## src/rtl/rnn_step_sequencer.sv

```systemverilog
// rtl/rnn_step_sequencer.sv - RNN timestep sequencer for the shared MAC datapath (optional feature macro: RNN_SEQ_TIMEOUT_EN)
module rnn_step_sequencer #(
    parameter int N_INPUT  = 2,
    parameter int N_HIDDEN = 4,
    parameter int STEP_W   = 4,
`ifdef RNN_SEQ_TIMEOUT_EN
    parameter int TIMEOUT_CYC = 255,
`endif
    localparam int XA_W = (N_INPUT > 1) ? $clog2(N_INPUT) : 1,
    localparam int HA_W = (N_HIDDEN > 1) ? $clog2(N_HIDDEN) : 1,
    localparam int KW   = $clog2(N_INPUT + N_HIDDEN),
    localparam int WA_W = $clog2(N_HIDDEN * (N_INPUT + N_HIDDEN)),
    localparam int MX   = (N_INPUT > N_HIDDEN) ? N_INPUT : N_HIDDEN,
    localparam int OA_W = (MX > 1) ? $clog2(MX) : 1
) (
    input  logic              clk,
    input  logic              rst_n,
    input  logic              ena,
    input  logic              start,
    input  logic [STEP_W-1:0] steps_in,
    input  logic              x_valid,
    output logic              x_ready,
    output logic              x_we,
    output logic [XA_W-1:0]   x_addr,
    output logic              acc_clr,
    output logic              mac_en,
    output logic [WA_W-1:0]   w_addr,
    output logic              op_sel,
    output logic [OA_W-1:0]   op_addr,
    output logic              bias_en,
    output logic              h_we,
    output logic [HA_W-1:0]   h_addr,
    output logic              h_swap,
    output logic              busy,
    output logic              done
`ifdef RNN_SEQ_TIMEOUT_EN
    ,
    output logic              err
`endif
);

    typedef enum logic [2:0] {
        S_IDLE, S_WAIT_X, S_ROW_INIT, S_MAC, S_BIAS, S_WB, S_SWAP, S_DONE
    } state_t;

    state_t            state_q, state_d;
    logic [XA_W-1:0]   i_q, i_d;
    logic [KW-1:0]     k_q, k_d;
    logic [HA_W-1:0]   r_q, r_d;
    logic [STEP_W-1:0] step_q, step_d;
    logic [STEP_W-1:0] steps_q, steps_d;
    // Weight address tracks r*(N_INPUT+N_HIDDEN)+k by incrementing, so no multiplier is needed.
    logic [WA_W-1:0]   wa_q, wa_d;

    logic              x_ready_q, x_ready_d;
    logic              acc_clr_q, acc_clr_d;
    logic              mac_en_q, mac_en_d;
    logic              bias_en_q, bias_en_d;
    logic              h_we_q, h_we_d;
    logic              h_swap_q, h_swap_d;
    logic              done_q, done_d;
    logic              busy_q, busy_d;
    logic [XA_W-1:0]   x_addr_q, x_addr_d;
    logic [WA_W-1:0]   w_addr_q, w_addr_d;
    logic              op_sel_q, op_sel_d;
    logic [OA_W-1:0]   op_addr_q, op_addr_d;
    logic [HA_W-1:0]   h_addr_q, h_addr_d;
    logic              err_d;

`ifdef RNN_SEQ_TIMEOUT_EN
    localparam int TMO_W = $clog2(TIMEOUT_CYC + 1);
    logic [TMO_W-1:0]  tmo_q, tmo_d;
    logic              err_q;
`endif

    // Strobes are gated by ena so a frozen sequencer never triggers the datapath.
    assign x_ready = x_ready_q & ena;
    assign x_we    = x_valid & x_ready;
    assign acc_clr = acc_clr_q & ena;
    assign mac_en  = mac_en_q & ena;
    assign bias_en = bias_en_q & ena;
    assign h_we    = h_we_q & ena;
    assign h_swap  = h_swap_q & ena;
    assign done    = done_q & ena;
    assign busy    = busy_q;
    assign x_addr  = x_addr_q;
    assign w_addr  = w_addr_q;
    assign op_sel  = op_sel_q;
    assign op_addr = op_addr_q;
    assign h_addr  = h_addr_q;
`ifdef RNN_SEQ_TIMEOUT_EN
    assign err     = err_q & ena;
`endif

    // Next-state and counter update for the step/row/operand walk.
    always_comb begin
        state_d = state_q;
        i_d     = i_q;
        k_d     = k_q;
        r_d     = r_q;
        step_d  = step_q;
        steps_d = steps_q;
        wa_d    = wa_q;
        err_d   = 1'b0;
`ifdef RNN_SEQ_TIMEOUT_EN
        tmo_d   = tmo_q;
`endif
        case (state_q)
            S_IDLE: begin
                if (start) begin
                    steps_d = (steps_in == '0) ? STEP_W'(1) : steps_in;
                    step_d  = '0;
                    i_d     = '0;
                    state_d = S_WAIT_X;
`ifdef RNN_SEQ_TIMEOUT_EN
                    tmo_d   = '0;
`endif
                end
            end
            S_WAIT_X: begin
                if (x_we) begin
`ifdef RNN_SEQ_TIMEOUT_EN
                    tmo_d = '0;
`endif
                    if (i_q == XA_W'(N_INPUT - 1)) begin
                        i_d     = '0;
                        r_d     = '0;
                        wa_d    = '0;
                        state_d = S_ROW_INIT;
                    end else begin
                        i_d = i_q + XA_W'(1);
                    end
                end else begin
`ifdef RNN_SEQ_TIMEOUT_EN
                    // Abandon the run quietly: no swap, no done, just an err pulse.
                    if (tmo_q == TMO_W'(TIMEOUT_CYC - 1)) begin
                        i_d     = '0;
                        err_d   = 1'b1;
                        state_d = S_IDLE;
                    end else begin
                        tmo_d = tmo_q + TMO_W'(1);
                    end
`endif
                end
            end
            S_ROW_INIT: begin
                k_d     = '0;
                state_d = S_MAC;
            end
            S_MAC: begin
                wa_d = wa_q + WA_W'(1);
                if (k_q == KW'(N_INPUT + N_HIDDEN - 1)) begin
                    state_d = S_BIAS;
                end else begin
                    k_d = k_q + KW'(1);
                end
            end
            S_BIAS: begin
                state_d = S_WB;
            end
            S_WB: begin
                if (r_q == HA_W'(N_HIDDEN - 1)) begin
                    state_d = S_SWAP;
                end else begin
                    r_d     = r_q + HA_W'(1);
                    state_d = S_ROW_INIT;
                end
            end
            S_SWAP: begin
                if (step_q == steps_q - STEP_W'(1)) begin
                    state_d = S_DONE;
                end else begin
                    step_d  = step_q + STEP_W'(1);
                    i_d     = '0;
                    state_d = S_WAIT_X;
`ifdef RNN_SEQ_TIMEOUT_EN
                    tmo_d   = '0;
`endif
                end
            end
            S_DONE: begin
                state_d = S_IDLE;
            end
            default: begin
                state_d = S_IDLE;
            end
        endcase
    end

    // Moore output decode from the upcoming state so outputs come straight out of flops.
    always_comb begin
        x_ready_d = 1'b0;
        acc_clr_d = 1'b0;
        mac_en_d  = 1'b0;
        bias_en_d = 1'b0;
        h_we_d    = 1'b0;
        h_swap_d  = 1'b0;
        done_d    = 1'b0;
        busy_d    = (state_d != S_IDLE);
        x_addr_d  = x_addr_q;
        w_addr_d  = w_addr_q;
        op_sel_d  = op_sel_q;
        op_addr_d = op_addr_q;
        h_addr_d  = h_addr_q;
        case (state_d)
            S_WAIT_X: begin
                x_ready_d = 1'b1;
                x_addr_d  = i_d;
            end
            S_ROW_INIT: acc_clr_d = 1'b1;
            S_MAC: begin
                mac_en_d = 1'b1;
                w_addr_d = wa_d;
                if (k_d < KW'(N_INPUT)) begin
                    op_sel_d  = 1'b0;
                    op_addr_d = OA_W'(k_d);
                end else begin
                    op_sel_d  = 1'b1;
                    op_addr_d = OA_W'(k_d - KW'(N_INPUT));
                end
            end
            S_BIAS: bias_en_d = 1'b1;
            S_WB: begin
                h_we_d   = 1'b1;
                h_addr_d = r_d;
            end
            S_SWAP: h_swap_d = 1'b1;
            S_DONE: done_d = 1'b1;
            default: begin
            end
        endcase
    end

    // State and counter registers; ena low freezes everything.
    always_ff @(posedge clk or negedge rst_n) begin
        if (!rst_n) begin
            state_q <= S_IDLE;
            i_q     <= '0;
            k_q     <= '0;
            r_q     <= '0;
            step_q  <= '0;
            steps_q <= '0;
            wa_q    <= '0;
`ifdef RNN_SEQ_TIMEOUT_EN
            tmo_q   <= '0;
`endif
        end else if (ena) begin
            state_q <= state_d;
            i_q     <= i_d;
            k_q     <= k_d;
            r_q     <= r_d;
            step_q  <= step_d;
            steps_q <= steps_d;
            wa_q    <= wa_d;
`ifdef RNN_SEQ_TIMEOUT_EN
            tmo_q   <= tmo_d;
`endif
        end
    end

    // Output registers; they hold while ena is low.
    always_ff @(posedge clk or negedge rst_n) begin
        if (!rst_n) begin
            x_ready_q <= 1'b0;
            acc_clr_q <= 1'b0;
            mac_en_q  <= 1'b0;
            bias_en_q <= 1'b0;
            h_we_q    <= 1'b0;
            h_swap_q  <= 1'b0;
            done_q    <= 1'b0;
            busy_q    <= 1'b0;
            x_addr_q  <= '0;
            w_addr_q  <= '0;
            op_sel_q  <= 1'b0;
            op_addr_q <= '0;
            h_addr_q  <= '0;
`ifdef RNN_SEQ_TIMEOUT_EN
            err_q     <= 1'b0;
`endif
        end else if (ena) begin
            x_ready_q <= x_ready_d;
            acc_clr_q <= acc_clr_d;
            mac_en_q  <= mac_en_d;
            bias_en_q <= bias_en_d;
            h_we_q    <= h_we_d;
            h_swap_q  <= h_swap_d;
            done_q    <= done_d;
            busy_q    <= busy_d;
            x_addr_q  <= x_addr_d;
            w_addr_q  <= w_addr_d;
            op_sel_q  <= op_sel_d;
            op_addr_q <= op_addr_d;
            h_addr_q  <= h_addr_d;
`ifdef RNN_SEQ_TIMEOUT_EN
            err_q     <= err_d;
`endif
        end
    end

`ifndef RNN_SEQ_TIMEOUT_EN
    // Without the watchdog there is never an abort to report.
    logic unused_err;
    assign unused_err = err_d;
`endif

endmodule

```

## config.mk

```make
export PLATFORM = asap7
export DESIGN_NAME = rnn_step_sequencer
export DESIGN_NICKNAME = d
export VERILOG_FILES = /design/src/rtl/rnn_step_sequencer.sv
export SDC_FILE = /design/constraint.sdc
export NUM_CORES = 1
export LEC_CHECK = 0
export BUFFER_PORTS_ARGS = -buffer_cell BUFx2_ASAP7_75t_R
export CORE_MARGIN = 2
export CORE_UTILIZATION = 55
export CORNER = TC
export DETAILED_ROUTE_END_ITERATION = 10
export PLACE_DENSITY = 0.77
export SKIP_LAST_GASP = 1
export SYNTH_ARGS = -nofsm -noshare
export SYNTH_HDL_FRONTEND = slang
export SYNTH_SLANG_ARGS = --single-unit
```

## constraint.sdc

```tcl
# times in ps, capacitances in fF
create_clock -name clk -period 330 [get_ports clk]
set_input_delay 16.5 -clock clk [delete_from_list [all_inputs] [get_ports clk]]
set_output_delay 16.5 -clock clk [all_outputs]
set_load 5 [all_outputs]
```

## asap7_excerpts/config.mk

```make
# Some lines of asap7/config.mk
# The design's config.mk overrides what is set with ?=.
export DONT_USE_CELLS          = *x1p*_ASAP7* *xp*_ASAP7*
export DONT_USE_CELLS          += SDF* ICG*
export IO_PLACER_H             ?= M4
export IO_PLACER_V             ?= M5
export PLACE_DENSITY ?= 0.60
export MIN_ROUTING_LAYER       ?= M2
export MIN_CLK_ROUTING_LAYER   ?= M4
export MAX_ROUTING_LAYER       ?= M7
```

## asap7_excerpts/tech.lef

```lef
# Some lines of asap7/lef/asap7_tech_1x_201209.lef
LAYER M1
  TYPE ROUTING ;
  DIRECTION VERTICAL ;
  PITCH 0.036 ;
  WIDTH 0.018 ;
END M1
LAYER M2
  TYPE ROUTING ;
  DIRECTION HORIZONTAL ;
  WIDTH 0.018 ;
  PITCH 0.045 0.036 ;
END M2
LAYER M3
  TYPE ROUTING ;
  DIRECTION VERTICAL ;
  PITCH 0.036 ;
  WIDTH 0.018 ;
END M3
LAYER M4
  TYPE ROUTING ;
  DIRECTION HORIZONTAL ;
  PITCH 0.048 ;
  WIDTH 0.024 ;
END M4
LAYER M5
  TYPE ROUTING ;
  DIRECTION VERTICAL ;
  PITCH 0.048 ;
  WIDTH 0.024 ;
END M5
LAYER M6
  TYPE ROUTING ;
  DIRECTION HORIZONTAL ;
  PITCH 0.064 ;
  WIDTH 0.032 ;
END M6
LAYER M7
  TYPE ROUTING ;
  DIRECTION VERTICAL ;
  PITCH 0.064 ;
  WIDTH 0.032 ;
  TYPE ROUTING ;
  DIRECTION VERTICAL ;
END M7
# Some lines of asap7/lef/asap7sc7p5t_28_R_1x_220121a.lef
SITE asap7sc7p5t
  CLASS CORE ;
  SIZE 0.054 BY 0.270 ;
END asap7sc7p5t
```

## asap7_excerpts/setRC.tcl

```tcl
# Some lines of asap7/setRC.tcl
# kohm/um and fF/um, for estimates until the routed wires are extracted.
set_layer_rc -layer M2 -resistance 4.62311E-02 -capacitance 1.84542E-01
set_layer_rc -layer M3 -resistance 3.63251E-02 -capacitance 1.53955E-01
set_layer_rc -layer M4 -resistance 2.03083E-02 -capacitance 1.89434E-01
set_layer_rc -layer M5 -resistance 1.93005E-02 -capacitance 1.71593E-01
set_layer_rc -layer M6 -resistance 1.18619E-02 -capacitance 1.76146E-01
set_layer_rc -layer M7 -resistance 1.25311E-02 -capacitance 1.47030E-01
set_wire_rc -signal -resistance 3.23151E-02 -capacitance 1.73323E-01
set_wire_rc -clock -resistance 5.13971E-02 -capacitance 1.44549E-01
```

## asap7_excerpts/cells.lib

```liberty
/* Parts of the Liberty data used for synthesis and timing (excerpt, values as in the source).
   Cells: for some kinds of gate, the type with the most total area after synthesis. It also covers
   part of the worst setup path after synthesis. Delay tables are given for some arcs of that path,
   cut to the rows and columns near its slews and loads. Of an arc's conditions, only those that set
   its delay on the path are kept. Further tables are examples, with their first few index points
   only. Units and nominal conditions, the same in each file, are given once. Everything else is
   left out. */
/* asap7/lib/NLDM/asap7sc7p5t_OA_RVT_TT_nldm_211120.lib.gz */
library (asap7sc7p5t_OA_RVT_TT_nldm_211120) {
  delay_model : table_lookup;
  capacitive_load_unit (1,ff);
  leakage_power_unit : "1pW";
  time_unit : "1ps";
  voltage_unit : "1V";
  input_threshold_pct_fall : 50;
  input_threshold_pct_rise : 50;
  nom_temperature : 25;
  nom_voltage : 0.7;
  output_threshold_pct_fall : 50;
  output_threshold_pct_rise : 50;
  slew_lower_threshold_pct_fall : 10;
  slew_lower_threshold_pct_rise : 10;
  slew_upper_threshold_pct_fall : 90;
  slew_upper_threshold_pct_rise : 90;
  operating_conditions (PVT_0P7V_25C) {
    process : 1;
    temperature : 25;
    voltage : 0.7;
  }
  lu_table_template (delay_template_7x7_x1) {
    variable_1 : input_net_transition;
    variable_2 : total_output_net_capacitance;
  }
  cell (OA21x2_ASAP7_75t_R) {
    area : 0.10206;
    leakage_power () {
      value : 177.822;
    }
    pin (Y) {
      direction : output;
      function : "(A1 * B) + (A2 * B)";
      timing () {
        related_pin : "B";
        timing_sense : positive_unate;
        timing_type : combinational;
        when : "(A1 * !A2)";
        cell_rise (delay_template_7x7_x1) {
          index_1 ("10, 20");
          index_2 ("1.44, 2.88, 5.76");
          values ( \
            "22.9436, 26.6196, 33.0126", \
            "25.2324, 28.9025, 35.2839" \
          );
        }
      }
    }
    pin (A1) {
      direction : input;
      capacitance : 0.554684;
      rise_capacitance : 0.547145;
      fall_capacitance : 0.554684;
    }
    pin (A2) {
      direction : input;
      capacitance : 0.584891;
      rise_capacitance : 0.583924;
      fall_capacitance : 0.584891;
    }
    pin (B) {
      direction : input;
      capacitance : 0.572654;
      rise_capacitance : 0.572654;
      fall_capacitance : 0.565111;
    }
  }
}
/* asap7/lib/NLDM/asap7sc7p5t_SEQ_RVT_TT_nldm_220123.lib */
library (asap7sc7p5t_SEQ_RVT_TT_nldm_220123) {
  lu_table_template (delay_template_7x7) {
    variable_1 : input_net_transition;
    variable_2 : total_output_net_capacitance;
  }
  power_lut_template (passive_power_template_7x1) {
    variable_1 : input_transition_time;
  }
  cell (DFFASRHQNx1_ASAP7_75t_R) {
    area : 0.37908;
    leakage_power () {
      value : 288.555;
    }
    pin (QN) {
      direction : output;
      function : "IQN";
      timing () {
        related_pin : "CLK";
        timing_sense : non_unate;
        timing_type : rising_edge;
        cell_rise (delay_template_7x7) {
          index_1 ("5, 10");
          index_2 ("2.88, 5.76");
          values ( \
            "65.0016, 79.1087", \
            "66.7304, 80.8384" \
          );
        }
      }
    }
    pin (CLK) {
      direction : input;
      capacitance : 0.462899;
      rise_capacitance : 0.462899;
      fall_capacitance : 0.461096;
      internal_power () {
        when : "(!D * !RESETN * !SETN * !QN)";
        rise_power (passive_power_template_7x1) {
          index_1 ("5, 10");
          values ( \
            "0.267014, 0.264108" \
          );
        }
      }
    }
    pin (D) {
      direction : input;
      capacitance : 0.561679;
      rise_capacitance : 0.561679;
      fall_capacitance : 0.558755;
    }
    pin (RESETN) {
      direction : input;
      capacitance : 0.73979;
      rise_capacitance : 0.73979;
      fall_capacitance : 0.737324;
    }
    pin (SETN) {
      direction : input;
      capacitance : 1.07945;
      rise_capacitance : 1.07724;
      fall_capacitance : 1.07945;
    }
    ff (IQN,IQNN) {
      clear : "!SETN";
      clocked_on : "CLK";
      next_state : "!D";
      preset : "!RESETN";
    }
  }
}
/* asap7/lib/NLDM/asap7sc7p5t_SIMPLE_RVT_TT_nldm_211120.lib.gz */
library (asap7sc7p5t_SIMPLE_RVT_TT_nldm_211120) {
  lu_table_template (delay_template_7x7_x1) {
    variable_1 : input_net_transition;
    variable_2 : total_output_net_capacitance;
  }
  cell (NOR2x1_ASAP7_75t_R) {
    area : 0.08748;
    leakage_power () {
      value : 82.0628;
    }
    pin (Y) {
      direction : output;
      function : "(!A * !B)";
    }
    pin (A) {
      direction : input;
      capacitance : 1.00136;
      rise_capacitance : 0.963743;
      fall_capacitance : 1.00136;
    }
    pin (B) {
      direction : input;
      capacitance : 1.01718;
      rise_capacitance : 1.01718;
      fall_capacitance : 1.01471;
    }
  }
  cell (OR4x1_ASAP7_75t_R) {
    area : 0.10206;
    pin (Y) {
      direction : output;
      function : "(A) + (B) + (C) + (D)";
      timing () {
        related_pin : "B";
        timing_sense : positive_unate;
        timing_type : combinational;
        cell_fall (delay_template_7x7_x1) {
          index_1 ("5, 10");
          index_2 ("1.44, 2.88");
          values ( \
            "38.4063, 45.0185", \
            "39.434, 46.0291" \
          );
        }
      }
    }
    pin (A) {
      direction : input;
      capacitance : 0.596175;
      rise_capacitance : 0.596175;
      fall_capacitance : 0.592498;
    }
    pin (B) {
      direction : input;
      capacitance : 0.551855;
      rise_capacitance : 0.541074;
      fall_capacitance : 0.551855;
    }
    pin (C) {
      direction : input;
      capacitance : 0.547777;
      rise_capacitance : 0.537029;
      fall_capacitance : 0.547777;
    }
    pin (D) {
      direction : input;
      capacitance : 0.567232;
      rise_capacitance : 0.554792;
      fall_capacitance : 0.567232;
    }
  }
  cell (XNOR2x2_ASAP7_75t_R) {
    area : 0.16038;
    pin (Y) {
      direction : output;
      function : "(A * B) + (!A * !B)";
      timing () {
        related_pin : "B";
        timing_sense : negative_unate;
        timing_type : combinational;
        when : "!A";
        cell_fall (delay_template_7x7_x1) {
          index_1 ("40, 80");
          index_2 ("1.44, 2.88");
          values ( \
            "42.1618, 45.8018", \
            "47.7911, 51.4048" \
          );
        }
      }
    }
    pin (A) {
      direction : input;
      capacitance : 0.972655;
      rise_capacitance : 0.968393;
      fall_capacitance : 0.972655;
    }
    pin (B) {
      direction : input;
      capacitance : 0.940348;
      rise_capacitance : 0.940348;
      fall_capacitance : 0.83577;
    }
  }
}
```

# Cells and area after synthesis, for the excerpt's cell types
[synth_cell_usage] lib_cell="DFFASRHQNx1" count=41 area_um2=15.542
[synth_cell_usage] lib_cell="OA21x2" count=21 area_um2=2.143
[synth_cell_usage] lib_cell="NOR2x1" count=19 area_um2=1.662
[synth_cell_usage] lib_cell="OR4x1" count=10 area_um2=1.021
[synth_cell_usage] lib_cell="XNOR2x2" count=2 area_um2=0.321
[synth_cell_usage] lib_cell="types not in the excerpt (28)" count=168 area_um2=14.784
[synth_cell_usage] lib_cell="total" count=261 area_um2=35.473

# Worst setup path after synthesis, arc by arc
# OpenSTA, ideal clock, no wires.
[synth_path_start] path_type="register -> register" launch_clk_at_ps=0.0
[synth_path_arcs] lib_cell="DFFASRHQNx1" arc="CLK to QN" edges="rise to rise" in_slew_ps=0.0 fanout=5 output_load_fF=3.95 cell_delay_ps=68.5 out_arrival_ps=68.5
[synth_path_arcs] lib_cell="XNOR2x2" arc="B to Y" edges="rise to fall" in_slew_ps=48.2 fanout=2 output_load_fF=1.54 cell_delay_ps=43.6 out_arrival_ps=112.1
[synth_path_arcs] lib_cell="AND2x2" arc="B to Y" edges="fall to fall" in_slew_ps=12.8 fanout=1 output_load_fF=0.55 cell_delay_ps=19.8 out_arrival_ps=131.9
[synth_path_arcs] lib_cell="OR4x1" arc="B to Y" edges="fall to fall" in_slew_ps=8.5 fanout=3 output_load_fF=2.12 cell_delay_ps=42.2 out_arrival_ps=174.1
[synth_path_arcs] lib_cell="OA211x2" arc="A2 to Y" edges="fall to fall" in_slew_ps=23.7 fanout=1 output_load_fF=1.20 cell_delay_ps=36.4 out_arrival_ps=210.5
[synth_path_arcs] lib_cell="BUFx6f" arc="A to Y" edges="fall to fall" in_slew_ps=14.8 fanout=8 output_load_fF=6.55 cell_delay_ps=22.1 out_arrival_ps=232.6
[synth_path_arcs] lib_cell="NAND3x1" arc="B to Y" edges="fall to rise" in_slew_ps=12.2 fanout=1 output_load_fF=0.57 cell_delay_ps=14.1 out_arrival_ps=246.7
[synth_path_arcs] lib_cell="OA21x2" arc="B to Y" edges="rise to rise" in_slew_ps=18.7 fanout=1 output_load_fF=0.56 cell_delay_ps=22.7 out_arrival_ps=269.4
[synth_capture] t_arrival_ps=269.4 required_time_ps=311.2 setup_slack_ps=41.8

==> run_results.csv <==
group,metric,value,unit
pwr,leakagePower,27.9,nW
cells_and_area,diodes,0,
outcome,status,"complete, no violations",
synth,netlist_area,35.5,sq um
floorplan,ios,29,
placed_design,dp.final_hpwl,485,microns
routing,m2_length,246,microns
placed_design,place_congestion,0.548,
pwr,power,0.754,mW
synth,synthSimpleGateAreaFrac,0.226,
routing,wl_m3,328,microns
cells_and_area,multi_input_area,16.8,sq um
synth,synth_commonest_cells,"DFFASRHQNx1 (41), INVx1 (36), OA21x2 (21), NOR2x1 (19), AO21x1 (18)",
timing,tightest_slew,181,ps
routing,wl,646,microns
setup_path,crit_cells,6,
synth,synth_comb_area_leader,"compound AO/OA/AOI/OAI gates",
cts,post_cts_resized,0,
setup_path,worstPathArrival,342,ps
synth,synth_warnings,1,
setup_path,cp_top_family,"simple AND/OR/NAND/NOR gates",
timing,tns,0,ps
floorplan,dieHeight,12.0,microns
cts,h-tree-depth,2,
routing,drtIter0Drc,71,
routing,first_pass_iters,4,
cts,cts_tree,"built",
global_routing,overflow,0,
timing,clock_skew,5.56,ps
placed_design,dp_slack,33.3,ps
pwr,p_per_area,18100,nW/um^2
synth,synth_most_common_cell,"DFFASRHQNx1",
synth,yosysTopAreaCellShare,0.438,
setup_path,worst_setup_path_start_kind,"register",
placed_design,port_buffers,28,
setup_path,cp_num_buf_inv,0,
setup_path,crit_start,"steps_q[0]$_DFFE_PN0P_",
floorplan,row_count,29,
routing,wl_per_cell,1.64,microns
synth,netlist-cell-type-count,33,
cells_and_area,fin_cells,395,
cts,cts_setup_buffers,0,
timing,setup_violations,0,
synth,synth_seq_cells,41,
cells_and_area,nets,347,
routing,topRoutingLayerUsed,"M5",
routing,drt.antenna.violating_nets,0,
setup_path,critPathMaxFanout,11,
setup_path,worstSetupPathType,"register to register",
cells_and_area,drive_gt1_frac,0.312,
floorplan,dieArea,145,sq um
synth,netlist_instances,261,
cts,clk_pin_slew,33,ps
setup_path,rrSetupSlack,24,ps
routing,via_per_inst,6.50,
setup_path,cp-endpoint,"step_q[1]$_DFFE_PN0P_",
cts,clock_latency,54,ps
synth,yosys-top-cells-area,"DFFASRHQNx1 (44%), OA21x2 (6.0%), NOR2x1 (4.7%), AO21x1 (4.4%), INVx1 (4.4%)",
setup_path,crit_chain,"NOR2x1 > OR4x1 > OR4x1 > OA21x2 > NAND2x1 > OA21x2",
hold_path,hp-class,"input port to register",
setup_path,cpPeakStageDelay,84,ps
global_routing,grt_max_degree,42,
floorplan,start_util,0.571,
cts,numCtsBuffers,5,
synth,synthAdderAreaFrac,0.00370,
global_routing,grt_pass1_wl,1080,microns
global_routing,grt_util_all_layers,0.0544,
timing,period_share,0.927,
synth,synthArstFlopShare,1.00,
job,drv_cap,0,
cts,cts.sinks,41,
setup_path,r2r-start,"steps_q[0]$_DFFE_PN0P_",
timing,post-route-min-period,306,ps
synth,synth_top_area_cell,"DFFASRHQNx1",
synth,ys_seq_area_frac,0.438,
global_routing,grt_pass1_vias,2355,
timing,setup_ws,24.1,ps
pwr,max-vdd-ir-drop,3.80,mV
timing,max_freq,3270,MHz
setup_path,end_kind,"register",
floorplan,core,62.2,sq um
timing,relSlewSlack,0.434,
cells_and_area,regArea,15.5,sq um
setup_path,reg2reg_to,"step_q[1]$_DFFE_PN0P_",
cells_and_area,area_growth,17.1,%
timing,finalMaxSlewViolations,0,
synth,synth_area_per_cell,0.136,sq um
timing,hold_ws,6.44,ps
timing,hold_viol,0,
setup_path,required,366,ps
routing,drc,0,
cts,root_buffer,"BUFx2",
synth,synth-xor-area-share,0.00904,
setup_path,cpMaxStageDelayCell,"DFFASRHQNx1",
routing,wl_m4,51,microns
cts,cts_max_path_buffers,2,
setup_path,rr_worst_depth,6,
synth,synth_compound_area_frac,0.235,
floorplan,die_w,12.0,microns
routing,route.vias.total,2566,
cells_and_area,fill_cells,366,
synth,ys.flop_type,"DFFASRHQNx1",
timing,rsz0062_at_grt,"no",
placed_design,dp_cells,381,
tightest hold or removal path, delay by kind of cell:
kind / cells / cell delay (ps)
buffers and inverters: 3 / 39
AND/OR/NAND/NOR: 1 / 8
AO/OA/AOI/OAI: 1 / 16
logic make-up after synthesis:
logic type	count (synthesis)
AOI/OAI and AO/OA	77
xor gates and xnor gates	2
adders and majority gates	1
buffers and inverters	53
DFF	41
other	1
and+or+nand+nor	86
through the flow:
stage / instance area, sq um / util
final: 41.6 / 0.669
after CTS: 41.6 / 0.669
after detailed placement: 40.4 / 0.650
after floorplan: 37.2 / -
after global routing: 41.6 / 0.669
after global placement: 40.4 / 0.650
cell usage in the layout (no fill, tap or decap):
| cell | n |
|---|---|
| DFFASRHQNx1 | 41 |
| TIEHIx1 | 41 |
| BUFx2 | 41 |
| INVx1 | 36 |
| OA21x2 | 21 |
| NOR2x1 | 19 |
| AO21x1 | 18 |
| AND2x2 | 15 |
| AOI21x1 | 13 |
| AND3x1 | 11 |
| OR4x1 | 10 |
| OR3x1 | 10 |
| NAND2x1 | 9 |
| BUFx3 | 9 |
| OA211x2 | 8 |
| OAI21x1 | 6 |
| AND4x1 | 3 |
| OR2x2 | 3 |
| AO32x1 | 3 |
| XNOR2x2 | 2 |
| AOI211x1 | 2 |
| OAI22x1 | 2 |
| NOR3x1 | 2 |
| AND5x1 | 2 |
| AO21x2 | 2 |
| MAJx2 | 1 |
| INVx4 | 1 |
| INVx3 | 1 |
| AOI22x1 | 1 |
| OR5x1 | 1 |
| AO22x1 | 1 |
| NAND3x1 | 1 |
| BUFx10 | 1 |
power by group:
part	leakage [nW]	switching, mW	internal (mW)
combinational	20.0	0.212	0.178
sequential	7.24	0.0656	0.226
clock	0.648	0.0439	0.0283
layer usage:
metal | up-vias | global-route usage
M1 | 996 | -
M2 | 1406 | 0.121
M3 | 139 | 0.112
M4 | 25 | 0.0130
M5 | 0 | 0.0172
M6 | 0 | 0
M7 | - | 0
registers in the layout, summed over array words and instances, names as in the netlist, 2 cells and up:
signal   flops
h_addr       2
k_q          3
op_addr      2
r_q          2
state_q      3
step_q       4
steps_q      4
w_addr       5
wa_q         5
timing repair:
| item | in CTS | in global routing |
|---|---|---|
| hold endpoints to repair | 45 | 0 |
| hold buffers | 8 | 0 |
| setup endpoints to repair | 0 | 0 |
cell type report:
class | count | share of cell area
timing repair buffer | 45 | 0.0821
inverter | 38 | 0.0418
tap | 58 | 0.0407
tie | 41 | 0.0432
multi-input combinational | 166 | 0.405
clock buffer | 6 | 0.0137
sequential | 41 | 0.374
worst min-delay path by stage:
stage | cells past startpoint | to | slack [ps] | startpoint
finish | 5 | steps_q[0]$_DFFE_PN0P_ | 6 | steps_in[0]
global route | 5 | steps_q[0]$_DFFE_PN0P_ | 2 | steps_in[0]
CTS | 5 | steps_q[0]$_DFFE_PN0P_ | 5 | steps_in[0]
detailed placement | 2 | steps_q[2]$_DFFE_PN0P_ | 43 | steps_in[2]
global placement | 2 | steps_q[2]$_DFFE_PN0P_ | 43 | steps_in[2]
floorplan | 0 | acc_clr_q$_DFFE_PN0P_ | -5 | rst_n
Power figures use the tool's default switching activity.
